This design was run with modified .lib files in place of the original ASAP7 PDK's. Gate delays, capacitances and power were changed (see the excerpt below), so these are not the results of the original ASAP7. The PDK's .lef, .gds and wire RC files are unchanged.

`config.mk`:
```
export PLATFORM = asap7
export DESIGN_NAME = packet_tx_framer
export DESIGN_NICKNAME = d
export VERILOG_FILES = /design/src/rtl/packet_tx_framer.sv
export SDC_FILE = /design/constraint.sdc
export NUM_CORES = 1
export LEC_CHECK = 0
export ABC_AREA = 1
export BUFFER_PORTS_ARGS = -buffer_cell BUFx3_ASAP7_75t_R
export CORE_MARGIN = 1.5
export CORE_UTILIZATION = 45
export CORNER = TC
export CTS_BUF_LIST = BUFx16f_ASAP7_75t_R
export CTS_CLUSTER_SIZE = 25
export DETAILED_ROUTE_END_ITERATION = 10
export PLACE_DENSITY = 0.67
export SETUP_SLACK_MARGIN = 10.0
export SYNTH_ARGS = -nofsm -noshare
export SYNTH_HDL_FRONTEND = slang
export SYNTH_SLANG_ARGS = --single-unit
export TC_NLDM_LIB_FILES = /design/modified/asap7sc7p5t_AO_RVT_TT_nldm_211120.lib /design/modified/asap7sc7p5t_INVBUF_RVT_TT_nldm_220122.lib /design/modified/asap7sc7p5t_OA_RVT_TT_nldm_211120.lib /design/modified/asap7sc7p5t_SIMPLE_RVT_TT_nldm_211120.lib /design/modified/asap7sc7p5t_SEQ_RVT_TT_nldm_220123.lib
```
`constraint.sdc`:
```
# times in ps, capacitances in fF
create_clock -name iclk -period 430 [get_ports iclk]
set_input_delay 43 -clock iclk [delete_from_list [all_inputs] [get_ports iclk]]
set_output_delay 43 -clock iclk [all_outputs]
set_load 3 [all_outputs]
```
`src/rtl/packet_tx_framer.sv`:
```
// Drain stage of the packet buffer: pops one stored packet at a time and sends it on a
// GMII-style byte interface with preamble/SFD framing, illegal-length discard and IFG spacing.
module packet_tx_framer #(
    parameter int pDATA_WIDTH        = 8,
    parameter int pMIN_PACKET_LENGHT = 64,
    parameter int pMAX_PACKET_LENGHT = 1536,
    parameter int pLEN_WIDTH         = $clog2(pMAX_PACKET_LENGHT) + 1,
    parameter int pIFG_CYCLES        = 12
) (
    input  logic                   iclk,
    input  logic                   i_rst_n,
    input  logic                   iempty,
    input  logic [pLEN_WIDTH-1:0]  ilen_pac,
    input  logic [pDATA_WIDTH-1:0] ird_data,
    input  logic                   itx_hold,
    output logic                   olen_pop,
    output logic                   ord_en,
    output logic [pDATA_WIDTH-1:0] otxd,
    output logic                   otx_en,
    output logic                   obusy,
    output logic                   oerr_len,
    output logic [15:0]            opkt_cnt,
    output logic [15:0]            odrop_cnt
);

    localparam logic [pLEN_WIDTH-1:0]  MIN_LEN  = pLEN_WIDTH'(pMIN_PACKET_LENGHT);
    localparam logic [pLEN_WIDTH-1:0]  MAX_LEN  = pLEN_WIDTH'(pMAX_PACKET_LENGHT);
    localparam logic [pLEN_WIDTH-1:0]  PRE_LAST = pLEN_WIDTH'(6);
    localparam logic [pLEN_WIDTH-1:0]  IFG_LAST = pLEN_WIDTH'(pIFG_CYCLES - 1);
    localparam logic [pDATA_WIDTH-1:0] PRE_BYTE = pDATA_WIDTH'(8'h55);
    localparam logic [pDATA_WIDTH-1:0] SFD_BYTE = pDATA_WIDTH'(8'hD5);

    typedef enum logic [2:0] {
        ST_IDLE,
        ST_PREAMBLE,
        ST_SFD,
        ST_DATA,
        ST_DISCARD,
        ST_IFG
    } state_t;

    state_t                   state, state_nxt;
    logic [pLEN_WIDTH-1:0]    cnt, cnt_nxt, cnt_inc, rlen;
    logic                     tx_en_p0, pop_p0, err_p0, pkt_inc_p0, drop_inc_p0;
    logic [pDATA_WIDTH-1:0]   txd_p0;

    function automatic logic len_legal(input logic [pLEN_WIDTH-1:0] len);
        return (len >= MIN_LEN) && (len <= MAX_LEN);
    endfunction

    assign cnt_inc = cnt + 1'b1;
    assign obusy   = (state != ST_IDLE);

    // Stage p0: state decode. DATA holds one extra cycle (cnt == rlen) so the last byte
    // clears the output register before IFG starts counting.
    always_comb begin
        state_nxt   = state;
        cnt_nxt     = cnt_inc;
        ord_en      = 1'b0;
        tx_en_p0    = 1'b0;
        txd_p0      = '0;
        pop_p0      = 1'b0;
        err_p0      = 1'b0;
        pkt_inc_p0  = 1'b0;
        drop_inc_p0 = 1'b0;
        case (state)
            ST_IDLE: begin
                cnt_nxt = '0;
                if (!iempty && !itx_hold) begin
                    pop_p0 = 1'b1;
                    if (len_legal(ilen_pac)) begin
                        state_nxt = ST_PREAMBLE;
                    end else begin
                        state_nxt = ST_DISCARD;
                        err_p0    = 1'b1;
                    end
                end
            end
            ST_PREAMBLE: begin
                tx_en_p0 = 1'b1;
                txd_p0   = PRE_BYTE;
                if (cnt == PRE_LAST) begin
                    state_nxt = ST_SFD;
                    cnt_nxt   = '0;
                end
            end
            ST_SFD: begin
                // First read issued here: SRAM latency plus output register lands byte 1
                // right after the SFD.
                tx_en_p0  = 1'b1;
                txd_p0    = SFD_BYTE;
                ord_en    = 1'b1;
                state_nxt = ST_DATA;
                cnt_nxt   = '0;
            end
            ST_DATA: begin
                if (cnt == rlen) begin
                    state_nxt  = ST_IFG;
                    cnt_nxt    = '0;
                    pkt_inc_p0 = 1'b1;
                end else begin
                    tx_en_p0 = 1'b1;
                    txd_p0   = ird_data;
                    ord_en   = (cnt_inc != rlen);
                end
            end
            ST_DISCARD: begin
                if (cnt == rlen) begin
                    state_nxt   = ST_IFG;
                    cnt_nxt     = '0;
                    drop_inc_p0 = 1'b1;
                end else begin
                    ord_en = 1'b1;
                end
            end
            ST_IFG: begin
                if (cnt == IFG_LAST) begin
                    state_nxt = ST_IDLE;
                    cnt_nxt   = '0;
                end
            end
            default: begin
                state_nxt = ST_IDLE;
                cnt_nxt   = '0;
            end
        endcase
    end

    // Stage p1: registered outputs and counters
    always_ff @(posedge iclk) begin
        if (!i_rst_n) begin
            state     <= ST_IDLE;
            cnt       <= '0;
            olen_pop  <= 1'b0;
            oerr_len  <= 1'b0;
            otx_en    <= 1'b0;
            otxd      <= '0;
            opkt_cnt  <= '0;
            odrop_cnt <= '0;
        end else begin
            state    <= state_nxt;
            cnt      <= cnt_nxt;
            olen_pop <= pop_p0;
            oerr_len <= err_p0;
            otx_en   <= tx_en_p0;
            otxd     <= txd_p0;
            if (pkt_inc_p0) opkt_cnt <= opkt_cnt + 16'd1;
            if (drop_inc_p0) odrop_cnt <= odrop_cnt + 16'd1;
        end
    end

    // Length is held while idle so the decision cycle's value sticks for the packet
    always_ff @(posedge iclk) begin
        if (state == ST_IDLE) rlen <= ilen_pac;
    end

endmodule
```
`asap7_excerpts/config.mk`:
```
# From asap7/config.mk (excerpt)
# A value set with ?= is a default, which the design's own settings replace.
export DONT_USE_CELLS          = *x1p*_ASAP7* *xp*_ASAP7*
export DONT_USE_CELLS          += SDF* ICG*
export IO_PLACER_H             ?= M4
export IO_PLACER_V             ?= M5
export PLACE_DENSITY ?= 0.60
export MIN_ROUTING_LAYER       ?= M2
export MIN_CLK_ROUTING_LAYER   ?= M4
export MAX_ROUTING_LAYER       ?= M7
```
`asap7_excerpts/tech.lef`:
```
# From asap7/lef/asap7_tech_1x_201209.lef (excerpt)
LAYER M2
  TYPE ROUTING ;
  DIRECTION HORIZONTAL ;
  WIDTH 0.018 ;
  PITCH 0.045 0.036 ;
END M2
LAYER M3
  TYPE ROUTING ;
  DIRECTION VERTICAL ;
  PITCH 0.036 ;
  WIDTH 0.018 ;
END M3
LAYER M4
  TYPE ROUTING ;
  DIRECTION HORIZONTAL ;
  PITCH 0.048 ;
  WIDTH 0.024 ;
END M4
LAYER M5
  TYPE ROUTING ;
  DIRECTION VERTICAL ;
  PITCH 0.048 ;
  WIDTH 0.024 ;
END M5
LAYER M6
  TYPE ROUTING ;
  DIRECTION HORIZONTAL ;
  PITCH 0.064 ;
  WIDTH 0.032 ;
END M6
LAYER M7
  TYPE ROUTING ;
  DIRECTION VERTICAL ;
  PITCH 0.064 ;
  WIDTH 0.032 ;
  TYPE ROUTING ;
  DIRECTION VERTICAL ;
END M7
# From asap7/lef/asap7sc7p5t_28_R_1x_220121a.lef (excerpt)
SITE asap7sc7p5t
  CLASS CORE ;
  SIZE 0.054 BY 0.270 ;
END asap7sc7p5t
```
`asap7_excerpts/setRC.tcl`:
```
# From asap7/setRC.tcl (excerpt)
# Resistance in kohm and capacitance in fF, per um of wire. Final timing uses extracted values instead.
set_layer_rc -layer M2 -resistance 4.62311E-02 -capacitance 1.84542E-01
set_layer_rc -layer M3 -resistance 3.63251E-02 -capacitance 1.53955E-01
set_layer_rc -layer M4 -resistance 2.03083E-02 -capacitance 1.89434E-01
set_layer_rc -layer M5 -resistance 1.93005E-02 -capacitance 1.71593E-01
set_layer_rc -layer M6 -resistance 1.18619E-02 -capacitance 1.76146E-01
set_layer_rc -layer M7 -resistance 1.25311E-02 -capacitance 1.47030E-01
set_wire_rc -signal -resistance 3.23151E-02 -capacitance 1.73323E-01
set_wire_rc -clock -resistance 5.13971E-02 -capacitance 1.44549E-01
```
`asap7_excerpts/modified/cells.lib`:
```
/* Modified .lib (not the original ASAP7 values) */
/* An excerpt, not the whole library; the values are the modified ones that the flow read. Cells:
   for some kinds of gate, the type with the most instances after synthesis of run 1. It also covers
   part of the worst setup path after layout of run 1. Delay tables are given for some arcs of that
   path, cut to the rows and columns near its slews and loads. Further tables are examples, with
   their first few index points only. All files have the units and conditions of the first.
   Everything else is left out. */
/* /design/modified/asap7sc7p5t_AO_RVT_TT_nldm_211120.lib (modified) */
library (asap7sc7p5t_AO_RVT_TT_nldm_211120) {
  delay_model : table_lookup;
  capacitive_load_unit (1,ff);
  leakage_power_unit : "1pW";
  time_unit : "1ps";
  voltage_unit : "1V";
  nom_voltage : 0.7;
  lu_table_template (delay_template_7x7_x1) {
    variable_1 : input_net_transition;
    variable_2 : total_output_net_capacitance;
  }
  cell (AOI21x1_ASAP7_75t_R) {
    area : 0.11664;
    leakage_power () {
      value : 118.072;
    }
    pin (Y) {
      direction : output;
      function : "(!A1 * !B) + (!A2 * !B)";
      timing () {
        related_pin : "A1";
        timing_sense : negative_unate;
        timing_type : combinational;
        cell_rise (delay_template_7x7_x1) {
          index_1 ("5, 10, 20");
          index_2 ("0.36, 0.72");
          values ( \
            "9.04639, 10.7382", \
            "10.4272, 12.103", \
            "12.4875, 14.5048" \
          );
        }
      }
    }
    pin (A1) {
      direction : input;
      capacitance : 1.47965;
    }
    pin (A2) {
      direction : input;
      capacitance : 1.28117;
    }
    pin (B) {
      direction : input;
      capacitance : 1.50871;
    }
  }
}
/* /design/modified/asap7sc7p5t_INVBUF_RVT_TT_nldm_220122.lib (modified) */
library (asap7sc7p5t_INVBUF_RVT_TT_nldm_211120) {
  lu_table_template (delay_template_7x7_x1) {
    variable_1 : input_net_transition;
    variable_2 : total_output_net_capacitance;
  }
  cell (BUFx2_ASAP7_75t_R) {
    area : 0.0729;
    leakage_power () {
      value : 174.625;
    }
    pin (Y) {
      direction : output;
      function : "A";
    }
    pin (A) {
      direction : input;
      capacitance : 0.662506;
    }
  }
  cell (BUFx3_ASAP7_75t_R) {
    area : 0.08748;
    pin (Y) {
      direction : output;
      function : "A";
      timing () {
        related_pin : "A";
        timing_sense : positive_unate;
        timing_type : combinational;
        cell_rise (delay_template_7x7_x1) {
          index_1 ("10, 20, 40");
          index_2 ("2.88, 5.76");
          values ( \
            "26.7192, 32.4989", \
            "31.1957, 36.9366", \
            "38.4545, 44.2914" \
          );
        }
      }
    }
    pin (A) {
      direction : input;
      capacitance : 0.780692;
    }
  }
  cell (INVx1_ASAP7_75t_R) {
    area : 0.04374;
    leakage_power () {
      value : 91.5743;
    }
    pin (Y) {
      direction : output;
      function : "!A";
    }
    pin (A) {
      direction : input;
      capacitance : 0.564134;
    }
  }
  cell (INVx2_ASAP7_75t_R) {
    area : 0.05832;
    pin (Y) {
      direction : output;
      function : "!A";
      timing () {
        related_pin : "A";
        timing_sense : negative_unate;
        timing_type : combinational;
        cell_fall (delay_template_7x7_x1) {
          index_1 ("10, 20, 40");
          index_2 ("1.44, 2.88");
          values ( \
            "7.67522, 10.3313", \
            "10.0748, 13.6263", \
            "13.2298, 18.1384" \
          );
        }
      }
    }
    pin (A) {
      direction : input;
      capacitance : 1.08546;
    }
  }
}
/* /design/modified/asap7sc7p5t_OA_RVT_TT_nldm_211120.lib (modified) */
library (asap7sc7p5t_OA_RVT_TT_nldm_211120) {
  lu_table_template (delay_template_7x7_x1) {
    variable_1 : input_net_transition;
    variable_2 : total_output_net_capacitance;
  }
  cell (OAI21x1_ASAP7_75t_R) {
    area : 0.11664;
    leakage_power () {
      value : 187.714;
    }
    pin (Y) {
      direction : output;
      function : "(!A1 * !A2) + (!B)";
      timing () {
        related_pin : "A2";
        timing_sense : negative_unate;
        timing_type : combinational;
        cell_rise (delay_template_7x7_x1) {
          index_1 ("10, 20");
          index_2 ("0.72, 1.44");
          values ( \
            "12.5093, 15.5523", \
            "15.1494, 18.4133" \
          );
        }
      }
    }
    pin (A1) {
      direction : input;
      capacitance : 1.37938;
    }
    pin (A2) {
      direction : input;
      capacitance : 1.1811;
    }
    pin (B) {
      direction : input;
      capacitance : 1.55086;
    }
  }
}
/* /design/modified/asap7sc7p5t_SIMPLE_RVT_TT_nldm_211120.lib (modified) */
library (asap7sc7p5t_SIMPLE_RVT_TT_nldm_211120) {
  lu_table_template (delay_template_7x7_x1) {
    variable_1 : input_net_transition;
    variable_2 : total_output_net_capacitance;
  }
  power_lut_template (power_template_7x7_x1) {
    variable_1 : input_transition_time;
    variable_2 : total_output_net_capacitance;
  }
  cell (AND2x4_ASAP7_75t_R) {
    area : 0.1458;
    pin (Y) {
      direction : output;
      function : "(A * B)";
      timing () {
        related_pin : "B";
        timing_sense : positive_unate;
        timing_type : combinational;
        cell_rise (delay_template_7x7_x1) {
          index_1 ("20, 40, 80");
          index_2 ("5.76, 11.52");
          values ( \
            "31.7989, 39.2097", \
            "37.6811, 45.2108", \
            "45.3966, 52.8262" \
          );
        }
      }
    }
    pin (A) {
      direction : input;
      capacitance : 0.889853;
    }
    pin (B) {
      direction : input;
      capacitance : 0.858183;
    }
  }
  cell (AND3x1_ASAP7_75t_R) {
    area : 0.08748;
    leakage_power () {
      value : 90.684;
    }
    pin (Y) {
      direction : output;
      function : "(A * B * C)";
    }
    pin (A) {
      direction : input;
      capacitance : 0.513087;
    }
    pin (B) {
      direction : input;
      capacitance : 0.481123;
    }
    pin (C) {
      direction : input;
      capacitance : 0.480492;
    }
  }
  cell (NAND2x1_ASAP7_75t_R) {
    area : 0.08748;
    leakage_power () {
      value : 73.9008;
    }
    pin (Y) {
      direction : output;
      function : "(!A) + (!B)";
      internal_power () {
        related_pin : "B";
        rise_power (power_template_7x7_x1) {
          index_1 ("5, 10");
          index_2 ("0.72, 1.44");
          values ( \
            "0.302476, 0.314508", \
            "0.290577, 0.300004" \
          );
        }
      }
    }
    pin (A) {
      direction : input;
      capacitance : 0.92087;
    }
    pin (B) {
      direction : input;
      capacitance : 0.921008;
    }
  }
  cell (NAND2x2_ASAP7_75t_R) {
    area : 0.1458;
    pin (Y) {
      direction : output;
      function : "(!A) + (!B)";
      timing () {
        related_pin : "A";
        timing_sense : negative_unate;
        timing_type : combinational;
        cell_rise (delay_template_7x7_x1) {
          index_1 ("20, 40");
          index_2 ("1.44, 2.88");
          values ( \
            "17.3672, 20.7459", \
            "23.5213, 28.0646" \
          );
        }
      }
    }
    pin (A) {
      direction : input;
      capacitance : 1.78751;
    }
    pin (B) {
      direction : input;
      capacitance : 1.89675;
    }
  }
  cell (NOR2x1_ASAP7_75t_R) {
    area : 0.08748;
    leakage_power () {
      value : 73.8565;
    }
    pin (Y) {
      direction : output;
      function : "(!A * !B)";
      timing () {
        related_pin : "B";
        timing_sense : negative_unate;
        timing_type : combinational;
        cell_fall (delay_template_7x7_x1) {
          index_1 ("10, 20, 40");
          index_2 ("0.72, 1.44");
          values ( \
            "11.8698, 15.1196", \
            "15.3036, 19.4327", \
            "20.0146, 25.6425" \
          );
        }
      }
    }
    pin (A) {
      direction : input;
      capacitance : 1.04141;
    }
    pin (B) {
      direction : input;
      capacitance : 1.05787;
    }
  }
  cell (OR3x1_ASAP7_75t_R) {
    area : 0.08748;
    leakage_power () {
      value : 88.9079;
    }
    pin (Y) {
      direction : output;
      function : "(A) + (B) + (C)";
      timing () {
        related_pin : "A";
        timing_sense : positive_unate;
        timing_type : combinational;
        cell_rise (delay_template_7x7_x1) {
          index_1 ("5, 10");
          index_2 ("0.72, 1.44, 2.88");
          values ( \
            "12.7725, 15.7104, 21.2935", \
            "14.3812, 17.3135, 22.9054" \
          );
        }
      }
      internal_power () {
        related_pin : "C";
        rise_power (power_template_7x7_x1) {
          index_1 ("5, 10, 20");
          index_2 ("0.72, 1.44");
          values ( \
            "0.102394, 0.106678", \
            "0.098619, 0.102823", \
            "0.0946895, 0.0979771" \
          );
        }
      }
    }
    pin (A) {
      direction : input;
      capacitance : 0.609254;
    }
    pin (B) {
      direction : input;
      capacitance : 0.569654;
    }
    pin (C) {
      direction : input;
      capacitance : 0.569948;
    }
  }
  cell (XOR2x2_ASAP7_75t_R) {
    area : 0.16038;
    leakage_power () {
      value : 251.26;
    }
    pin (Y) {
      direction : output;
      function : "(A * !B) + (!A * B)";
      timing () {
        related_pin : "A";
        timing_sense : positive_unate;
        timing_type : combinational;
        when : "!B";
        cell_rise (delay_template_7x7_x1) {
          index_1 ("5, 10");
          index_2 ("1.44, 2.88");
          values ( \
            "30.2365, 35.3645", \
            "31.8199, 36.9444" \
          );
        }
      }
    }
    pin (A) {
      direction : input;
      capacitance : 1.05896;
    }
    pin (B) {
      direction : input;
      capacitance : 1.11784;
    }
  }
}
/* /design/modified/asap7sc7p5t_SEQ_RVT_TT_nldm_220123.lib (modified) */
library (asap7sc7p5t_SEQ_RVT_TT_nldm_220123) {
  lu_table_template (delay_template_7x7) {
    variable_1 : input_net_transition;
    variable_2 : total_output_net_capacitance;
  }
  power_lut_template (passive_power_template_7x1) {
    variable_1 : input_transition_time;
  }
  cell (DFFHQNx1_ASAP7_75t_R) {
    area : 0.2916;
    leakage_power () {
      value : 328.524;
    }
    pin (QN) {
      direction : output;
      function : "IQN";
    }
    pin (CLK) {
      direction : input;
      capacitance : 0.455747;
      internal_power () {
        when : "(!D * !QN)";
        fall_power (passive_power_template_7x1) {
          index_1 ("5, 10, 20");
          values ( \
            "0.895186, 0.889832, 0.880629" \
          );
        }
      }
    }
    pin (D) {
      direction : input;
      capacitance : 0.536469;
    }
    ff (IQN,IQNN) {
      clocked_on : "CLK";
      next_state : "!D";
    }
  }
  cell (DFFHQNx2_ASAP7_75t_R) {
    area : 0.30618;
    pin (QN) {
      direction : output;
      function : "IQN";
      timing () {
        related_pin : "CLK";
        timing_sense : non_unate;
        timing_type : rising_edge;
        cell_fall (delay_template_7x7) {
          index_1 ("10, 20");
          index_2 ("2.88, 5.76, 11.52");
          values ( \
            "53.0875, 60.7932, 72.0508", \
            "55.8025, 63.5049, 74.7632" \
          );
        }
      }
    }
    pin (CLK) {
      direction : input;
      capacitance : 0.455865;
    }
    pin (D) {
      direction : input;
      capacitance : 0.536668;
    }
    ff (IQN,IQNN) {
      clocked_on : "CLK";
      next_state : "!D";
    }
  }
}
```
The following results are with the modified .lib, not the original.
-- Use of the excerpt's cells after synthesis of run 1
- cells by type (cell type ; number ; area of all instances (µm²)):
    INVx1 ; 87 ; 3.805
    NAND2x1 ; 85 ; 7.436
    DFFHQNx1 ; 70 ; 20.412
    OR3x1 ; 48 ; 4.199
    AOI21x1 ; 33 ; 3.849
    OAI21x1 ; 28 ; 3.266
    XOR2x2 ; 22 ; 3.528
    NOR2x1 ; 21 ; 1.837
    INVx2 ; 11 ; 0.642
    AND3x1 ; 10 ; 0.875
    BUFx2 ; 10 ; 0.729
    NAND2x2 ; 2 ; 0.292
    AND2x4 ; 1 ; 0.146
    types not in the excerpt (22) ; 99 ; 12.116
    all cells ; 527 ; 63.131

-- Cell delays on the worst setup path of the routed design of run 1
Loads are pin plus wire capacitance. Wire resistance can move a delay away from a plain table lookup.
- path kind: reg2out
- clock arrival at the launching flip-flop: 69.9 ps
- arc by arc (cell type ; pins ; transitions ; wire delay to the input (ps) ; slew at the input (ps) ; load capacitance (fF) ; cell delay (ps) ; output arrival (ps)):
    DFFHQNx2 ; CLK->QN ; rise->fall ; 0.0 ; 13.4 ; 6.90 ; 63.8 ; 133.7
    NOR2x2 ; B->Y ; fall->rise ; 0.5 ; 37.4 ; 2.20 ; 23.2 ; 157.3
    AND2x4 ; B->Y ; rise->rise ; 0.3 ; 28.2 ; 6.61 ; 35.0 ; 192.6
    NAND2x2 ; A->Y ; rise->fall ; 0.6 ; 24.1 ; 6.08 ; 20.5 ; 213.7
    NAND2x2 ; A->Y ; fall->rise ; 0.8 ; 32.1 ; 2.61 ; 24.4 ; 238.9
    INVx2 ; A->Y ; rise->fall ; 0.1 ; 25.4 ; 1.92 ; 12.2 ; 251.2
    OAI21x1 ; A2->Y ; fall->rise ; 0.1 ; 13.4 ; 1.14 ; 15.2 ; 266.5
    NOR2x1 ; B->Y ; rise->fall ; 0.1 ; 20.0 ; 1.31 ; 18.7 ; 285.2
    NAND3x1 ; B->Y ; fall->rise ; 0.1 ; 21.0 ; 1.56 ; 23.8 ; 309.1
    OAI21x1 ; A1->Y ; rise->fall ; 0.1 ; 29.7 ; 1.03 ; 13.8 ; 323.0
    NAND2x1 ; B->Y ; fall->rise ; 0.1 ; 14.7 ; 0.81 ; 13.4 ; 336.5
    BUFx3 ; A->Y ; rise->rise ; 0.1 ; 18.5 ; 3.41 ; 31.3 ; 367.8
- data arrival time: 368.5 ps
- data required time: 387.0 ps
- slack: 18.5 ps

The following results are with the modified .lib, not the original.
==> flow_summary.yaml, run 1 <==
finish:
  antenna_cells: 0
  final_cells: 702
  final_cell_area_sq_um: 75.17
  drive_above_1_share: 0.3295
  area_delta_synth_final_pct: 19.08
  fin_nets: 635
sta:
  grt_setup_unrepaired: "true"
  slew_headroom: 0.4326
  final_max_slew_viol_count: 0
  period_share: 0.9569
  setup-violations-final: 0
  finClkSkew_ps: 6.074
  final.min_clock_period_ps: 411.5
  tightestPinTransition_ps: 181.6
  hold_viol: 0
  finalSetupTns_ps: 0
  fmax_ghz: 2.430
critical_path:
  critical_path_class: "register to output port"
  r2r.worst_path.cells: 9
  timing.critical_path.depth: 11
  crit_family: "simple AND/OR/NAND/NOR gates"
  worst-endpoint-required_ps: 387
  crit_slowest_cell: "DFFHQNx2"
  worstPathCellList: "NOR2x2, AND2x4, NAND2x2, NAND2x2, INVx2, OAI21x1, NOR2x1, NAND3x1, OAI21x1, NAND2x1, BUFx3"
  critical_path_arrival_ps: 368
  slowest_delay_ps: 64
  r2r-start: "cnt[6]"
  path_buf_inv: 2
  path_max_fanout: 6
  critPathLaunchType: "register"
  r2r_end: "cnt[1]"
  r2r_slack_ps: 42
  cp-end-kind: "output port"
synth:
  ys_types: 35
  synth_comb_area_leader: "simple AND/OR/NAND/NOR gates"
  yosysTopAreaCell: "DFFHQNx1"
  ys_top_cells_by_area: "DFFHQNx1 (32%), NAND2x1 (12%), OR3x1 (6.7%)"
  syn_inst: 527
  synth_xor_area_frac: 0.07921
  ys_ff_latch: 70
  synth_top_flop_cell: "DFFHQNx1"
  yosys-top-cells-count: "INVx1 (87), NAND2x1 (85), DFFHQNx1 (70), OR3x1 (48), AOI21x1 (33)"
  syn_nets: 551
  synthAdderAreaFrac: 0
  yosys_warnings: 1
  synth.most_common_cell: "INVx1"
  async_flop_share: 0
  postSynthAreaPerCell_sq_um: 0.1198
  seq_area_frac_synth: 0.3233
  synthSimpleGateAreaFrac: 0.3245
  synth_compound_area_frac: 0.1670
  synth_area_sq_um: 63.13
  synth_top_cell_area_share: 0.3233
clock_network:
  numClockSinks: 70
  clkTransAtPathRegs_ps: 15
  cts_root_buffer: "BUFx16f"
  htreeDepth: 3
  cts.path.max_buffers: 2
  cts_made_buffers: 9
  clock_latency_ps: 72
  cts_tree: "built"
grt:
  grt_use_total: 0.06586
  grt_pass1_vias: 4239
  grt_start_max_net_pins: 30
  grt_pass1_wl_mm: 1.938
  grt-ovfl-total: 0
route:
  drt_iter0_drc: 64
  wl_per_cell_um: 1.630
  drc: 0
  wl_m3_um: 536
  m4WireLength_um: 68
  ant_nets: 0
  wl_m2_um: 492
  drt_pass1_iterations: 2
  via_count: 4359
  via_per_inst: 6.209
  wl_mm: 1.144
status:
  run_status: "complete, no violations"
die:
  coreArea_sq_um: 137.3
  start_util: 0.4598
  die_w_um: 14.84
  rows: 43
  die-area_sq_um: 220.3
  ios: 69
  fp.dieH_um: 14.84
power_and_ir_drop:
  power.density_nw_per_um2: 13190
  leakagePower_nw: 89.57
  power_uw: 991.5
  ir_drop_uv: 4899
min_path:
  hold_depth: 2
  hold_path.class: "primary input to register"
  worstHoldStart: "ilen_pac[11]"
  hold_end: "rlen[11]"
placement:
  gp_congestion: 0.5499
  hpwl_um: 881.5
  place_inst: 669
  portBuffers: 68
  placed_area_sq_um: 69.94
job:
  maxCapViolCount: 0
==> flip-flops by register name, indices dropped and copies added (netlist names) <==
name,count
odrop_cnt,16
opkt_cnt,16
cnt,12
rlen,12
otxd,8
state,3
oerr_len,1
olen_pop,1
otx_en,1
==> final cells by class <==
cell class / count / area, sq um
fill: 726 / 62.13
multi-input combinational: 340 / 36.38
timing repair buffer: 90 / 7.844
sequential: 70 / 20.50
clock inverter: 7 / 0.4374
inverter: 100 / 4.622
tap: 86 / 2.508
clock buffer: 9 / 2.887
==> cells by family (layout without fill, tap and decap cells) <==
kind of cell	count (synthesis)	after routing
AOI/OAI and AO/OA	96	96
buffers and inverters	117	206
and+or+nand+nor	213	213
DFF	70	70
xor gates and xnor gates	31	31
==> per-stage QoR <==
stage | worst slack, ps | hold WS, ps | util
after floorplan | 84.98 | 49.46 | -
after CTS | 12.24 | 0.05992 | 0.5443
after global routing | 2.118 | 2.425 | 0.5475
after detailed placement | 42.28 | 52.62 | 0.5094
after global placement | 48.33 | 52.37 | 0.5094
final | 18.54 | 5.317 | 0.5475
==> worst reg2reg max path, delay by kind of cell, from the launching register on <==
kind	cells	stage delay (ps)
compound gates	1	60
simple gates	5	158
buf+inv	2	41
flops	1	60
xor+xnor	1	56
==> power breakdown <==
part	total, mW	internal (mW)	leakage, nW	switching, mW
combinational	0.306	0.163	60.4	0.143
clock	0.285	0.196	6.63	0.0892
sequential	0.400	0.371	22.5	0.0292
==> placed cells by master, fill, tap and decap left out, drive strengths merged <==
master,n
AND4,1
AND5,1
OAI22,1
DFFHQN,70
XNOR2,9
NAND3,9
NOR2,22
OAI21,28
BUF,99
AO21,15
AO22,1
INV,107
OR4,15
AND2,7
AND3,13
XOR2,22
OA21,18
NOR3,4
OR2,5
AOI21,33
OR3,49
NAND2,87
==> worst max-delay path by stage <==
stage            from  endpoint  slack (ps)
4_1_cts        cnt[2]    ord_en          12
5_1_grt        cnt[0]    ord_en           2
3_3_place_gp   cnt[0]    ord_en          48
2_1_floorplan  cnt[0]    ord_en          85
3_5_place_dp   cnt[0]    ord_en          42
6_report       cnt[0]    ord_en          19
==> routing by layer <==
metal / track usage / up-vias / share of wire
M3: 0.1256 / 166 / 0.47
M5: 0.02838 / 0 / 0.041
M2: 0.1472 / 2304 / 0.43
M6: 0 / 0 / 0
M1: - / 1837 / -
M4: 0.02054 / 52 / 0.059
M7: 0 / - / 0
==> what timing repair did <==
| action | CTS | global route |
|---|---|---|
| hold buffers | 6 | 0 |
| pin swaps | 4 | 7 |
| setup buffers | 7 | 4 |
| resized for setup | 11 | 2 |
| setup endpoints to repair | 1 | 1 |
| endpoints found under the hold margin | 6 | 0 |
Note: power is estimated with default switching activity, not from simulation.
==> run 2: changes to the inputs <==
--- a/config.mk
+++ b/config.mk
@@ -9,3 +9,3 @@
 export BUFFER_PORTS_ARGS = -buffer_cell BUFx3_ASAP7_75t_R
-export CORE_MARGIN = 1.5
+export CORE_MARGIN = 0.75
 export CORE_UTILIZATION = 45
@@ -15,3 +15,3 @@
 export DETAILED_ROUTE_END_ITERATION = 10
-export PLACE_DENSITY = 0.67
+export PLACE_DENSITY = 0.69
 export SETUP_SLACK_MARGIN = 10.0
==> constraint.sdc (replaced) <==
# times in ps, capacitances in fF
create_clock -name iclk -period 370 [get_ports iclk]
set_input_delay 37 -clock iclk [delete_from_list [all_inputs] [get_ports iclk]]
set_output_delay 37 -clock iclk [all_outputs]
set_load 1 [all_outputs]
The following results are with the modified .lib, not the original.
==> run 2 against run 1 <==
- the flow now finishes with violations (negative setup slack)
- sequential power increased by 16%
- core utilization is 1.3 points higher
- cell count is 2.7% higher
- cell area increased by 2.4%
- register-to-register slack worse by 15 ps
- flip-flop and latch count stayed put
- total power grew 17%
- die area decreased by 19%
==> flow_summary.yaml, run 2 (synthesized netlist as in run 1, its figures left out) <==
grt:
  grt_pass1_vias: 4297
  grt_start_max_net_pins: 25
  grt_use_total: 0.07944
  grt_pass1_wl_mm: 1.846
  grt-ovfl-total: 0
placement:
  post-place-ws_ps: 13.30
  portBuffers: 68
  gp_congestion: 0.5697
  hpwl_um: 847.5
  place_inst: 680
clock_network:
  htreeDepth: 3
  cts.path.max_buffers: 2
  clkTransAtPathRegs_ps: 14
  cts_root_buffer: "BUFx16f"
  numClockSinks: 70
  clock_latency_ps: 70
  cts_made_buffers: 9
  cts_tree: "built"
route:
  wl_per_cell_um: 1.521
  wl_mm: 1.097
  drc: 0
  drt_pass1_iterations: 2
  via_per_inst: 6.111
  drt_iter0_drc: 56
  via_count: 4406
  ant_nets: 0
sta:
  finClkSkew_ps: 4.585
  slew_headroom: 0.5339
  final_max_slew_viol_count: 0
  setup_ws_ps: -37.90
  hold_ws_ps: 11.73
  grt_setup_unrepaired: "true"
  finalSetupTns_ps: -37.90
  fmax_ghz: 2.452
  setup-violations-final: 1
  tightestPinTransition_ps: 149.1
  hold_viol: 0
  final.min_clock_period_ps: 407.9
  period_share: 1.102
critical_path:
  cp-end-kind: "output port"
  critPathLaunchType: "register"
  path_max_fanout: 5
  critical_path_arrival_ps: 371
  critical_path_class: "register to output port"
  worst-endpoint-required_ps: 333
status:
  run_status: "complete, but fails checks"
  violations: "negative setup slack"
die:
  start_util: 0.4598
  die-area_sq_um: 178.1
  die_w_um: 13.34
  rows: 43
  fp.dieH_um: 13.34
  coreArea_sq_um: 137.3
  ios: 69
power_and_ir_drop:
  power_mw: 1.160
  leakagePower_nw: 93.77
  ir_drop_uv: 6338
  power.density_nw_per_um2: 15060
finish:
  final_common_cell: "BUFx3"
  antenna_cells: 0
  final_cells: 721
  area_delta_synth_final_pct: 21.99
  top_regs: "odrop_cnt (16), opkt_cnt (16)"
  fin_nets: 657
  drive_above_1_share: 0.3496
  layout_common_cells: "BUFx3 (88), INVx1 (85), NAND2x1 (80)"
min_path:
  hold_path.class: "primary input to register"
job:
  maxCapViolCount: 0
## run 2: cell types whose count changed in the layout (fill, tap and decap cells not counted), moves of 2 or more
cell,change
DFFHQNx2,-4
BUFx6f,+5
DFFHQNx1,+4
INVx1,-2
OR3x1,-2
BUFx3,+5
OR3x2,+2
BUFx2,+12
## run 2: report_power, final
group          total [mW]  internal, mW  switching (mW)
combinational       0.372         0.205           0.166
clock               0.322         0.225          0.0976
sequential          0.466         0.431          0.0341
## run 2: cell type report
| cell class | instances | area [sq um] |
|---|---|---|
| fill | 700 | 60.29 |
| multi-input combinational | 340 | 36.41 |
| sequential | 70 | 20.44 |
| timing repair buffer | 112 | 9.885 |
| inverter | 100 | 4.622 |
| clock buffer | 9 | 2.887 |
| tap | 86 | 2.508 |
| clock inverter | 4 | 0.2624 |
## run 2: path summary, 6_finish.rpt
| kind | startpoint | endpoint | slack, ps | cells past startpoint |
|---|---|---|---|---|
| worst max-delay path | cnt[1] | ord_en | -38 | 10 |
| worst min-delay path | iempty | olen_pop | 12 | 3 |
| worst max register to register | cnt[2] | odrop_cnt[7] | 28 | 9 |
| worst min register to register | opkt_cnt[1] | opkt_cnt[1] | 53 | 1 |
## run 2: repair_timing
action	4_1_cts	5_1_grt
gates resized for setup	10	4
endpoints found under the setup margin	1	9
hold endpoints to repair	18	0
setup buffers	7	3
hold buffers	18	0
pin swaps	5	1
## run 2: worst max-delay path, stage by stage, from the launching register on
cell	delay, ps
DFFHQNx1	55
BUFx3	41
OR3x2	46
NAND2x2	20
OAI21x1	14
INVx1	13
NAND3x1	12
OR4x1	38
OAI21x1	17
NAND2x1	14
BUFx3	28
## run 2: metal layers
layer  routed length [um]  track usage  up-vias
M3                    549       0.1652      168
M5                     38      0.02571        2
M4                     85      0.02880       45
M7                      0            0        -
M1                      -            -     1879
M6                      0            0        0
M2                    424       0.1662     2312
## run 2: stage by stage
step	util	instance area, sq um
after floorplan	-	63.13
after global placement	0.5173	71.02
after detailed placement	0.5173	71.02
after CTS	0.5572	76.50
after global routing	0.5609	77.01
final	0.5609	77.01
==> run 3: changes to the inputs <==
Settings changed: HOLD_SLACK_MARGIN set to 15.0.
The following results are with the modified .lib, not the original.
==> run 3 against run 2 <==
- the run still ends with negative setup slack unresolved
- cell area is 0.38% higher
- die area stayed put
- hold slack better by 6.4 ps
- cell count is 0.55% higher
- total power is 0.13% higher
- global-route usage is 0.052 points higher
- worst setup slack worse by 0.26 ps
- clock power hardly changed
- sequential power hardly changed
- flip-flop and latch count stayed put
- count of clock-buffer cells in the layout stayed put
==> flow_summary.yaml, run 3 (synthesized netlist as in run 1, its figures left out) <==
status:
  violations: "negative setup slack"
  run_status: "complete, but fails checks"
die:
  die_w_um: 13.34
  die-area_sq_um: 178.1
  start_util: 0.4598
  coreArea_sq_um: 137.3
  ios: 69
  rows: 43
  fp.dieH_um: 13.34
grt:
  grt_pass1_wl_mm: 1.857
  grt-ovfl-total: 0
  grt_use_total: 0.07996
  grt_pass1_vias: 4320
  grt_start_max_net_pins: 25
route:
  via_count: 4441
  wl_mm: 1.104
  ant_nets: 0
  via_per_inst: 6.126
  m4WireLength_um: 80
  wl_per_cell_um: 1.523
  drc: 0
  wl_m3_um: 560
  drt_pass1_iterations: 2
  wl_m2_um: 426
  drt_iter0_drc: 63
power_and_ir_drop:
  power_switching_uw: 298.8
  p_int_uw: 862.6
  p_sw_frac: 0.2572
  p_comb_frac: 0.321
  leakagePower_nw: 94.17
  power.density_nw_per_um2: 15020
  ir_drop_uv: 6183
  power_frac_seq: 0.401
  pwr-share-clk: 0.278
finish:
  fin_nets: 661
  final_common_cell: "BUFx3"
  drive_above_1_share: 0.3537
  layout_common_cells: "BUFx3 (88), INVx1 (85), NAND2x1 (80)"
  finish.utilization: 0.5630
  area_delta_synth_final_pct: 22.45
  antenna_cells: 0
  top_regs: "odrop_cnt (16), opkt_cnt (16)"
critical_path:
  path_max_fanout: 5
  r2r.worst_path.cells: 9
  critPathLaunchType: "register"
  cp-end-kind: "output port"
  critical_path_class: "register to output port"
  critical_path_arrival_ps: 371
  r2r_end: "odrop_cnt[7]"
  r2r_slack_ps: 27
  worst-endpoint-required_ps: 333
  r2r-start: "cnt[2]"
min_path:
  hold_path.class: "primary input to register"
  hold_depth: 3
  worstHoldStart: "ird_data[1]"
  hold_end: "otxd[1]"
job:
  maxCapViolCount: 0
sta:
  setup-violations-final: 1
  period_share: 1.103
  tightestPinTransition_ps: 145.0
  hold_viol: 0
  setup_ws_ps: -38.16
  fmax_ghz: 2.450
  final.min_clock_period_ps: 408.2
  grt_setup_unrepaired: "true"
  finClkSkew_ps: 4.621
  final_max_slew_viol_count: 0
  slew_headroom: 0.5468
clock_network:
  htreeDepth: 3
  cts_made_buffers: 9
  cts_root_buffer: "BUFx16f"
  clkTransAtPathRegs_ps: 14
  clock_latency_ps: 70
  numClockSinks: 70
  cts_tree: "built"
  cts.path.max_buffers: 2
placement:
  portBuffers: 68
  gp_congestion: 0.5697
  hpwl_um: 847.5
  post-place-ws_ps: 13.30
-- run 3: cell count changes in the layout (fill, tap and decap cells not counted), sizes merged --
| cell | previous run | this run |
|---|---|---|
| BUF | 121 | 125 |
-- run 3: cell type report --
cell class,instances,area (sq um)
Clock inverter,4,0.2624
Tap cell,86,2.508
Timing Repair Buffer,116,10.18
Fill cell,699,60.00
Multi-Input combinational cell,340,36.41
Inverter,100,4.622
Sequential cell,70,20.44
Clock buffer,9,2.887
-- run 3: worst max-delay path by stage --
stage | from | endpoint | cells past startpoint
floorplan | cnt[0] | ord_en | 10
global placement | cnt[0] | ord_en | 11
detailed placement | cnt[0] | ord_en | 11
CTS | cnt[1] | ord_en | 10
global route | cnt[1] | ord_en | 10
finish | cnt[1] | ord_en | 10
-- run 3: timing repair --
| item | in CTS | in global routing |
|---|---|---|
| pin swaps | 5 | 1 |
| hold buffers | 22 | 0 |
| resized for setup | 10 | 4 |
| hold endpoints to repair | 21 | 0 |
| setup buffers | 7 | 3 |
| endpoints found under the setup margin | 1 | 9 |
-- run 3: critical path, stage by stage, from the launching register on --
cell and delay, ps:
DFFHQNx1 55, BUFx3 41, OR3x2 46, NAND2x2 20, OAI21x1 14, INVx1 13
NAND3x1 12, OR4x1 39, OAI21x1 18, NAND2x1 14, BUFx3 28
-- run 3: metrics by stage --
stage          hold slack, ps  power (mW)  cell area, sq um  setup TNS, ps  std cells
2_1_floorplan           43.46      0.7831             63.13              0        527
3_3_place_gp            52.40      0.8185             71.02              0        680
3_5_place_dp            52.58      0.8206             71.02              0        680
4_1_cts                 15.26       1.153             76.79         -33.18        722
5_1_grt                 16.13       1.188             77.30         -50.08        725
6_report                18.10       1.161             77.30         -38.16        725
-- run 3: power groups by stage --
stage,combinational [mW],sequential (mW),clock (mW)
global route,0.388,0.468,0.332
floorplan,0.314,0.469,0
detailed placement,0.345,0.475,0
CTS,0.362,0.465,0.326
finish,0.373,0.466,0.323
global placement,0.344,0.475,0
-- run 3: layer usage --
layer | share of wire | vias to the layer above | GRT usage
M4 | 0.072 | 43 | 0.02902
M6 | 0 | 0 | 0
M7 | 0 | - | 0
M3 | 0.51 | 174 | 0.1676
M1 | - | 1887 | -
M5 | 0.033 | 0 | 0.02524
M2 | 0.39 | 2337 | 0.1662
